### src/rtl/cpu_mem_arb_pkg.sv
// Shared types and constants for the instruction/data memory port arbiter.
package cpu_mem_arb_pkg;

  typedef enum logic [1:0] {
    ARB_IDLE = 2'd0,
    ARB_IMEM = 2'd1,
    ARB_DMEM = 2'd2,
    ARB_RESP = 2'd3
  } arb_state_t;

  typedef enum logic [1:0] {
    OWN_NONE = 2'd0,
    OWN_IMEM = 2'd1,
    OWN_DMEM = 2'd2
  } owner_t;

  // Data returned to the owner when an access is aborted by the watchdog.
  localparam logic [31:0] BUS_ERR_DATA = 32'hDEADBEEF;

endpackage

### src/rtl/mem_arb_watchdog.sv
// Counts consecutive cycles of an outstanding memory request and pulses
// timeout when the count reaches TIMEOUT_CYCLES without an acknowledge.
// The first cycle of mem_req counts as 1.
module mem_arb_watchdog #(
  parameter int TIMEOUT_CYCLES = 255
) (
  input  logic clk,
  input  logic rst,
  input  logic mem_req,
  input  logic mem_ack,
  output logic timeout
);

  localparam int CW = (TIMEOUT_CYCLES < 2) ? 1 : $clog2(TIMEOUT_CYCLES + 1);

  logic [CW-1:0] cnt_q, cnt_d;

  // Next count: advance while the request waits, restart when it ends.
  always_comb begin
    cnt_d   = '0;
    timeout = 1'b0;
    if (mem_req && !mem_ack) begin
      cnt_d = cnt_q + CW'(1);
      // cnt_q holds the cycles already waited, so this cycle is cnt_q + 1.
      if (cnt_q == CW'(TIMEOUT_CYCLES - 1)) begin
        timeout = 1'b1;
      end
    end
  end

  // Count register.
  always_ff @(posedge clk) begin
    if (rst) begin
      cnt_q <= '0;
    end else begin
      cnt_q <= cnt_d;
    end
  end

endmodule

### src/rtl/mem_port_arbiter.sv
// Shares a single-outstanding memory port between instruction fetch and
// data load/store. dmem has fixed priority, bounded by a starvation limit
// that guarantees imem a grant; a watchdog aborts accesses that never ack.
module mem_port_arbiter
  import cpu_mem_arb_pkg::*;
#(
  parameter int ADDR_WIDTH     = 32,
  parameter int DATA_WIDTH     = 32,
  parameter int INST_WIDTH     = 32,
  parameter int STARVE_LIMIT   = 4,
  parameter int TIMEOUT_CYCLES = 255
) (
  input  logic                    clk,
  input  logic                    rst,
  input  logic [ADDR_WIDTH-1:0]   imem_addr,
  input  logic                    imem_read,
  output logic [INST_WIDTH-1:0]   imem_read_data,
  output logic                    imem_ready,
  input  logic [ADDR_WIDTH-1:0]   dmem_addr,
  input  logic [DATA_WIDTH-1:0]   dmem_write_data,
  input  logic                    dmem_read,
  input  logic                    dmem_write,
  input  logic [DATA_WIDTH/8-1:0] dmem_byte_enable,
  output logic [DATA_WIDTH-1:0]   dmem_read_data,
  output logic                    dmem_ready,
  output logic                    mem_req,
  output logic                    mem_we,
  output logic [ADDR_WIDTH-1:0]   mem_addr,
  output logic [DATA_WIDTH-1:0]   mem_wdata,
  output logic [DATA_WIDTH/8-1:0] mem_be,
  input  logic [DATA_WIDTH-1:0]   mem_rdata,
  input  logic                    mem_ack,
  input  logic                    err_clear,
  output logic                    bus_error,
  output logic [ADDR_WIDTH-1:0]   error_addr,
  output logic [1:0]              grant_owner
);

  localparam int BW = DATA_WIDTH / 8;
  localparam int SW = (STARVE_LIMIT < 1) ? 1 : $clog2(STARVE_LIMIT + 1);

  arb_state_t            state_q, state_d;
  owner_t                owner_q, owner_d;
  logic [SW-1:0]         starve_q, starve_d;
  logic                  bus_error_q, bus_error_d;
  logic [ADDR_WIDTH-1:0] err_addr_q, err_addr_d;
  logic [ADDR_WIDTH-1:0] addr_q, addr_d;
  logic [DATA_WIDTH-1:0] wdata_q, wdata_d;
  logic [BW-1:0]         be_q, be_d;
  logic                  we_q, we_d;
  logic [DATA_WIDTH-1:0] rdata_q, rdata_d;

  logic busy;
  logic dmem_req;
  logic timeout;

  assign busy     = (state_q == ARB_IMEM) || (state_q == ARB_DMEM);
  assign dmem_req = dmem_read || dmem_write;

  mem_arb_watchdog #(
    .TIMEOUT_CYCLES(TIMEOUT_CYCLES)
  ) u_watchdog (
    .clk    (clk),
    .rst    (rst),
    .mem_req(busy),
    .mem_ack(mem_ack),
    .timeout(timeout)
  );

  // Next-state, grant, starvation and error bookkeeping.
  always_comb begin
    state_d     = state_q;
    owner_d     = owner_q;
    starve_d    = starve_q;
    bus_error_d = bus_error_q && !err_clear;
    err_addr_d  = err_addr_q;
    addr_d      = addr_q;
    wdata_d     = wdata_q;
    be_d        = be_q;
    we_d        = we_q;
    rdata_d     = rdata_q;

    unique case (state_q)
      ARB_IDLE: begin
        owner_d = OWN_NONE;
        if (!imem_read) begin
          starve_d = '0;
        end
        if (imem_read && (!dmem_req || starve_q == SW'(STARVE_LIMIT))) begin
          owner_d  = OWN_IMEM;
          addr_d   = imem_addr;
          wdata_d  = '0;
          be_d     = '1;
          we_d     = 1'b0;
          starve_d = '0;
          state_d  = ARB_IMEM;
        end else if (dmem_req) begin
          owner_d = OWN_DMEM;
          addr_d  = dmem_addr;
          wdata_d = dmem_write_data;
          // A simultaneous read and write is treated as a write.
          we_d    = dmem_write;
          be_d    = dmem_write ? dmem_byte_enable : '1;
          if (imem_read && starve_q != SW'(STARVE_LIMIT)) begin
            starve_d = starve_q + SW'(1);
          end
          // A store with no lanes enabled has nothing to send to memory.
          if (dmem_write && dmem_byte_enable == '0) begin
            rdata_d = '0;
            state_d = ARB_RESP;
          end else begin
            state_d = ARB_DMEM;
          end
        end
      end
      ARB_IMEM, ARB_DMEM: begin
        // A real acknowledge beats a coincident timeout.
        if (mem_ack) begin
          rdata_d = mem_rdata;
          state_d = ARB_RESP;
        end else if (timeout) begin
          rdata_d     = DATA_WIDTH'(BUS_ERR_DATA);
          bus_error_d = 1'b1;
          if (!bus_error_q) begin
            err_addr_d = addr_q;
          end
          state_d = ARB_RESP;
        end
      end
      ARB_RESP: begin
        state_d = ARB_IDLE;
      end
      default: begin
        state_d = ARB_IDLE;
      end
    endcase
  end

  // Control state is reset; latched request/response data is not, since
  // every output that exposes it is gated by the state.
  always_ff @(posedge clk) begin
    if (rst) begin
      state_q     <= ARB_IDLE;
      owner_q     <= OWN_NONE;
      starve_q    <= '0;
      bus_error_q <= 1'b0;
      err_addr_q  <= '0;
    end else begin
      state_q     <= state_d;
      owner_q     <= owner_d;
      starve_q    <= starve_d;
      bus_error_q <= bus_error_d;
      err_addr_q  <= err_addr_d;
    end
    addr_q  <= addr_d;
    wdata_q <= wdata_d;
    be_q    <= be_d;
    we_q    <= we_d;
    rdata_q <= rdata_d;
  end

  assign mem_req        = busy;
  assign mem_we         = busy && we_q;
  assign mem_addr       = busy ? addr_q : '0;
  assign mem_wdata      = busy ? wdata_q : '0;
  assign mem_be         = busy ? be_q : '0;
  assign imem_ready     = (state_q == ARB_RESP) && (owner_q == OWN_IMEM);
  assign dmem_ready     = (state_q == ARB_RESP) && (owner_q == OWN_DMEM);
  assign imem_read_data = imem_ready ? rdata_q : '0;
  assign dmem_read_data = dmem_ready ? rdata_q : '0;
  assign bus_error      = bus_error_q;
  assign error_addr     = err_addr_q;
  assign grant_owner    = (state_q == ARB_IDLE) ? OWN_NONE : owner_q;

endmodule

### config.mk
export PLATFORM = asap7
export DESIGN_NAME = mem_port_arbiter
export DESIGN_NICKNAME = d
export VERILOG_FILES = /design/src/rtl/cpu_mem_arb_pkg.sv /design/src/rtl/mem_arb_watchdog.sv /design/src/rtl/mem_port_arbiter.sv
export SDC_FILE = /design/constraint.sdc
export NUM_CORES = 1
export LEC_CHECK = 0
export BUFFER_PORTS_ARGS = -buffer_cell BUFx4_ASAP7_75t_R
export CELL_PAD_IN_SITES_DETAIL_PLACEMENT = 1
export CELL_PAD_IN_SITES_GLOBAL_PLACEMENT = 1
export CORE_UTILIZATION = 30
export CORNER = BC
export CTS_BUF_LIST = BUFx4_ASAP7_75t_R BUFx8_ASAP7_75t_R
export DETAILED_ROUTE_END_ITERATION = 10
export PLACE_DENSITY = 0.71
export SYNTH_ARGS = -nofsm -noshare
export SYNTH_HDL_FRONTEND = slang
export SYNTH_HIERARCHICAL = 1
export SYNTH_MINIMUM_KEEP_SIZE = 0
export SYNTH_SLANG_ARGS = --single-unit
### constraint.sdc
# times in ps, capacitances in fF
create_clock -name clk -period 280 [get_ports clk]
set_clock_uncertainty 10 [all_clocks]
set_input_delay 14 -clock clk [delete_from_list [all_inputs] [get_ports clk]]
set_output_delay 14 -clock clk [all_outputs]
set_load 3 [all_outputs]
After elaboration in Yosys (flattened, before gate mapping) --
Index checks and enable logic that the tools add are counted.
Word-level totals: register bits after elaboration 149, output and inout port bits 171, input port bits 139, logic and storage cells 88
Operators by class: equality and inequality tests 13, mux-type cells 35, reduce and logical (&&, ||, !) cells 24, add/sub/neg operators 2, bitwise operators 3
Operator list (number):
- 2-to-1 mux 32 bit | 12
- one-hot mux 32 bit (2 select lines) | 1
- 2-to-1 mux 2 bit | 7
- 2-to-1 mux 3 bit | 4
- 2-to-1 mux 4 bit | 3
- != test 3 bit (second input constant) | 3
- adder 8 x 1 -> 8 bit (second input constant) | 1
- == test 8 bit (second input constant) | 1
- logical AND 1 bit | 8
- 2-to-1 mux 1 bit | 7
- == test 2 bit (second input constant) | 3
- != test 2 bit (second input constant) | 3
- one-hot mux 2 bit (3 select lines) | 1
- AND reduction 5 bit | 1
- == test 2 x 1 -> 1 bit (second input constant) | 2
- logical NOT 4 bit | 1
- AND reduction 2 bit | 2
- AND reduction 4 bit | 1
- nonzero test 2 bit | 2
- OR reduction 2 bit | 2
- adder 3 x 1 -> 3 bit (second input constant) | 1
- == test 3 bit (second input constant) | 1
- logical NOT 1 bit | 3
- logical OR 1 bit | 3
- other kinds (2) | 4

Depth between registers and ports, before layout --
depth in word-level cells 7, depth in mapped cells 13, gate-level depth less buffers 9

Hierarchy --
The synthesis kept the hierarchy.
Modules (own cells, without submodules):
- mem_port_arbiter | cells each 875, instances 1, area each 107.717 um^2
- mem_arb_watchdog | cells each 34, instances 1, area each 5.088 um^2

Worst setup path after synthesis --
Ideal clock, no wire load.
kind register -> register, from reg state_q[1], to reg rdata_q[10], required time 261.1 ps, arrival time 300.0 ps, library setup time 8.9 ps, cell stages (with the launch flop) 13, path buffers 3, slack -38.9 ps, cell sequence DFFHQNx1 -> BUFx3 -> XNOR2x1 -> INVx2 -> BUFx2 -> INVx1 -> OR5x1 -> NOR3x1 -> OR2x2 -> MAJx2 -> BUFx2 -> NOR2x1 -> OR3x1
Between the ends: longest elaborated chain between the ends 6, elaborated cells on any way between the ends 14
Ends and longest elaborated chain:
- start: declaration | line mem_port_arbiter.sv:42 | arb_state_t state_q, state_d;
- start signal: assignment | line mem_port_arbiter.sv:149 | state_q <= state_d;
- == test 2 x 1 -> 1 bit or == test 2 bit (tied branches) | line mem_port_arbiter.sv:57 | assign busy = (state_q == ARB_IMEM) || (state_q == ARB_DMEM);
- logical OR 1 bit (*) | line mem_port_arbiter.sv:57
- named net mem_req | line mem_port_arbiter.sv:26 | output logic mem_req,
- logical AND 1 bit (*) | line mem_arb_watchdog.sv:22 | if (mem_req && !mem_ack) begin
- 2-to-1 mux 1 bit (*) | line mem_arb_watchdog.sv:22
- named net timeout | line mem_port_arbiter.sv:55 | logic timeout;
- != test 3 bit (no source line) (*)
- AND reduction 5 bit (no source line) (*)
- end signal: assignment | line mem_port_arbiter.sv:159 | rdata_q <= rdata_d;
- end: declaration | line mem_port_arbiter.sv:51 | logic [DATA_WIDTH-1:0] rdata_q, rdata_d;
Mark *: on every way through the listed nets, which the timed path passes. The rest lies on a longest branch. A chain may end at the register's enable or synchronous reset.

Worst setup path after layout --
from reg state_q[1], to out mem_wdata[15]
Between the ends: longest elaborated chain between the ends 3, elaborated cells on any way between the ends 4
Ends and longest elaborated chain:
- == test 2 x 1 -> 1 bit or == test 2 bit (tied branches) | line mem_port_arbiter.sv:57
- logical OR 1 bit (*) | line mem_port_arbiter.sv:57
- 2-to-1 mux 32 bit (*) | line mem_port_arbiter.sv:165 | assign mem_wdata = busy ? wdata_q : '0;
- end: declaration | line mem_port_arbiter.sv:29 | output logic [DATA_WIDTH-1:0] mem_wdata,
Every way passes the cells marked *; elsewhere a longest branch is shown, timed or not.

==> qor.csv <==
metric;value;unit
status;complete, but fails checks;
failing checks;negative setup slack;
Synth Net Count;1048;
vias;10871;
maxcap violations;0;
HP Class;primary input to register;
# IOs;310;
TritonCTS Buffers;17;
Yosys reg bits;149;
Initial DRT Pass Iterations;4;
PortBufs;309;
total wire length;3980;um
initial core utilization;0.304;
Highest Clock Rate;3520;MHz
final core utilization;0.487;
Max FO, Critical Path;70;
peak supply drop;7.90;mV
post-route design area;180;um2
first-pass GRT wire length;5470;um
Rows;71;
initial DRC count;220;
fin crit period;284;ps
Mapped Area;113;um2
via density per instance;6.18;
hold slack final;3.30;ps
worst path required time;256;ps
Post-Synthesis Cells;909;
HPWL after DPL;2340;um
Worst-path clk slew;15;ps
global route overflow;0;
Core ar.;371;um2
P_leak;118;nW
CTS tree;built;
Cell variety after synth;31;
WS Path Type;register to output pin;
placed cell count;1319;
crit path max-delay cell type;DFFHQNx1;
slew margin rel.;0.430;
Setup TNS Final;-52.9;ps
ys async rst share;0;
root buffer cell;BUFx4;
Final Wtd Congestion;0.565;
CP peak stage delay;44;ps
largest net degree at the start of global routing;71;
sequential-to-total area share from yosys stat;0.385;
Overall Global Routing Usage;0.0939;
worst path cell trace;XNOR2x1 -> INVx2 -> BUFx5 -> AND2x2 -> BUFx4;
Longest Clk Path Bufs;2;
area delta synth->final;59.9;%
antenna-violating nets left;0;
Worst-Margin Slew;182;ps
Final Hold Fails;0;
DIE WIDTH;21.4;um
Final Power;4.71;mW
WP data arrival;260;ps
syn_area_per_cell;0.124;um2
die area;458;um2
number of global-route vias before repair;10259;
share of layout cells above drive strength 1;0.660;
latest clock arrival within the worst-skew pair;60;ps
Setup-failing EPs final;17;
dpl ws;9.74;ps
average routed wire per standard cell;2.26;um
fin crit share;1.02;
CTS H-tree lvls;4;
final worst slack;-4.35;ps
Final Non-Filler Cells;1759;
# diodes;0;
yosys warns;33;
PwrDens;26100;mW/mm2
# nets final;1743;
Die H;21.4;um
Main synth FF type;DFFHQNx1;
DRC errors left;0;
Critical Path Sink Type;output pin;
Placed Area;146;um2
CP startpoint kind;register;
CTS sink count;149;
Slew Viols, Final;0;
-- area by class of cell --
cell class / instances / area, um2
inverters: 149 / 6.56
multi-input cells: 546 / 57.8
clock buffers: 20 / 3.28
repair buffers: 741 / 64.0
flip-flops and latches: 149 / 43.4
well taps: 142 / 4.14
clock inverters: 12 / 1.20
fillers: 2606 / 190
-- Yosys cell counts (2+ instances only) --
| cell | number | area, um2 |
|---|---|---|
| OA31x2 | 32 | 7.00 |
| OR4x1 | 6 | 0.612 |
| AOI22x1 | 5 | 0.729 |
| AO222x2 | 8 | 1.40 |
| NOR2x1 | 95 | 8.31 |
| OR3x1 | 27 | 2.36 |
| AO22x1 | 32 | 4.20 |
| NAND2x1 | 69 | 6.04 |
| BUFx6f | 5 | 0.729 |
| AO21x1 | 5 | 0.437 |
| OR2x2 | 2 | 0.175 |
| OR5x1 | 3 | 0.350 |
| BUFx3 | 12 | 1.05 |
| AND3x1 | 8 | 0.700 |
| AND2x2 | 151 | 13.2 |
| XOR2x2 | 2 | 0.321 |
| DFFHQNx1 | 149 | 43.4 |
| OA21x2 | 28 | 2.86 |
| XNOR2x2 | 2 | 0.321 |
| OAI21x1 | 6 | 0.700 |
| INVx1 | 148 | 6.47 |
| BUFx2 | 48 | 3.50 |
| NOR3x1 | 2 | 0.321 |
| OA211x2 | 57 | 6.65 |
-- critical path: cells and delay by family (launching register included) --
kind | cells | cell delay [ps]
XOR/XNOR | 1 | 22
buffers and inverters | 3 | 64
AND/OR/NAND/NOR | 1 | 35
flip-flops | 1 | 44
-- kinds of logic (layout without fill, tap and decap cells) --
family | Yosys count | after routing | synth area share
AOI/OAI and AO/OA | 176 | 176 | 0.216
xor gates and xnor gates | 5 | 5 | 0.00724
adders and majority gates | 1 | 1 | 0.00116
buffers and inverters | 214 | 922 | 0.105
DFF | 149 | 149 | 0.385
and+or+nand+nor | 364 | 364 | 0.285
-- report_power, final --
group | total [mW] | leakage, nW | internal [mW] | switching [mW]
registers | 1.60 | 23.3 | 1.34 | 0.264
clock network | 0.680 | 3.76 | 0.332 | 0.348
logic | 2.43 | 90.7 | 1.36 | 1.07
total | 4.71 | 118 | 3.02 | 1.68
-- sequential cells by signal, indices dropped and copies added, names as in the netlist, 2 cells and up --
register and cells:
addr_q 32, be_q 4, error_addr 32, owner_q 2
rdata_q 32, starve_q 3, state_q 2, u_watchdog/cnt_q 8
wdata_q 32
-- metal layers --
layer,vias to the layer above,GRT usage,routed length (um)
M2,5805,0.196,1480
M6,0,0,0
M7,-,0,0
M4,177,0.0403,344
M5,0,0.0297,180
M3,584,0.192,1980
M1,4305,-,-
-- final timing paths --
check | startpoint | end | slack [ps] | cells past startpoint
setup / recovery | state_q[1]$_SDFFE_PP0P_ | mem_wdata[15] | -4 | 5
hold / removal | dmem_addr[7] | addr_q[7]$_DFFE_PP_ | 3 | 5
setup reg to reg | state_q[1]$_SDFFE_PP0P_ | addr_q[31]$_DFFE_PP_ | -0.9 | 7
hold reg to reg | we_q$_SDFFCE_PP0P_ | we_q$_SDFFCE_PP0P_ | 37 | 2
-- placed cells by master, fill, tap and decap left out, types with 13 or more instances in the layout --
cell type	netlist	routed
AND2x2	151	151
AO22x1	32	32
BUFx2	48	408
BUFx3	12	13
BUFx4	0	312
BUFx8	0	17
DFFHQNx1	149	149
INVx1	148	147
NAND2x1	69	66
NOR2x1	95	95
OA211x2	57	57
OA21x2	28	28
OA31x2	32	32
OR3x1	27	27
-- repair_timing --
item / CTS / global route
endpoints found under the setup margin: 84 / 43
hold buffers: 271 / 137
pin swaps: 0 / 2
resized for setup: 3 / 5
endpoints found under the hold margin: 114 / 101
setup buffers: 0 / 0
gates cloned: 0 / 0
(Power assumes the default switching activity.)
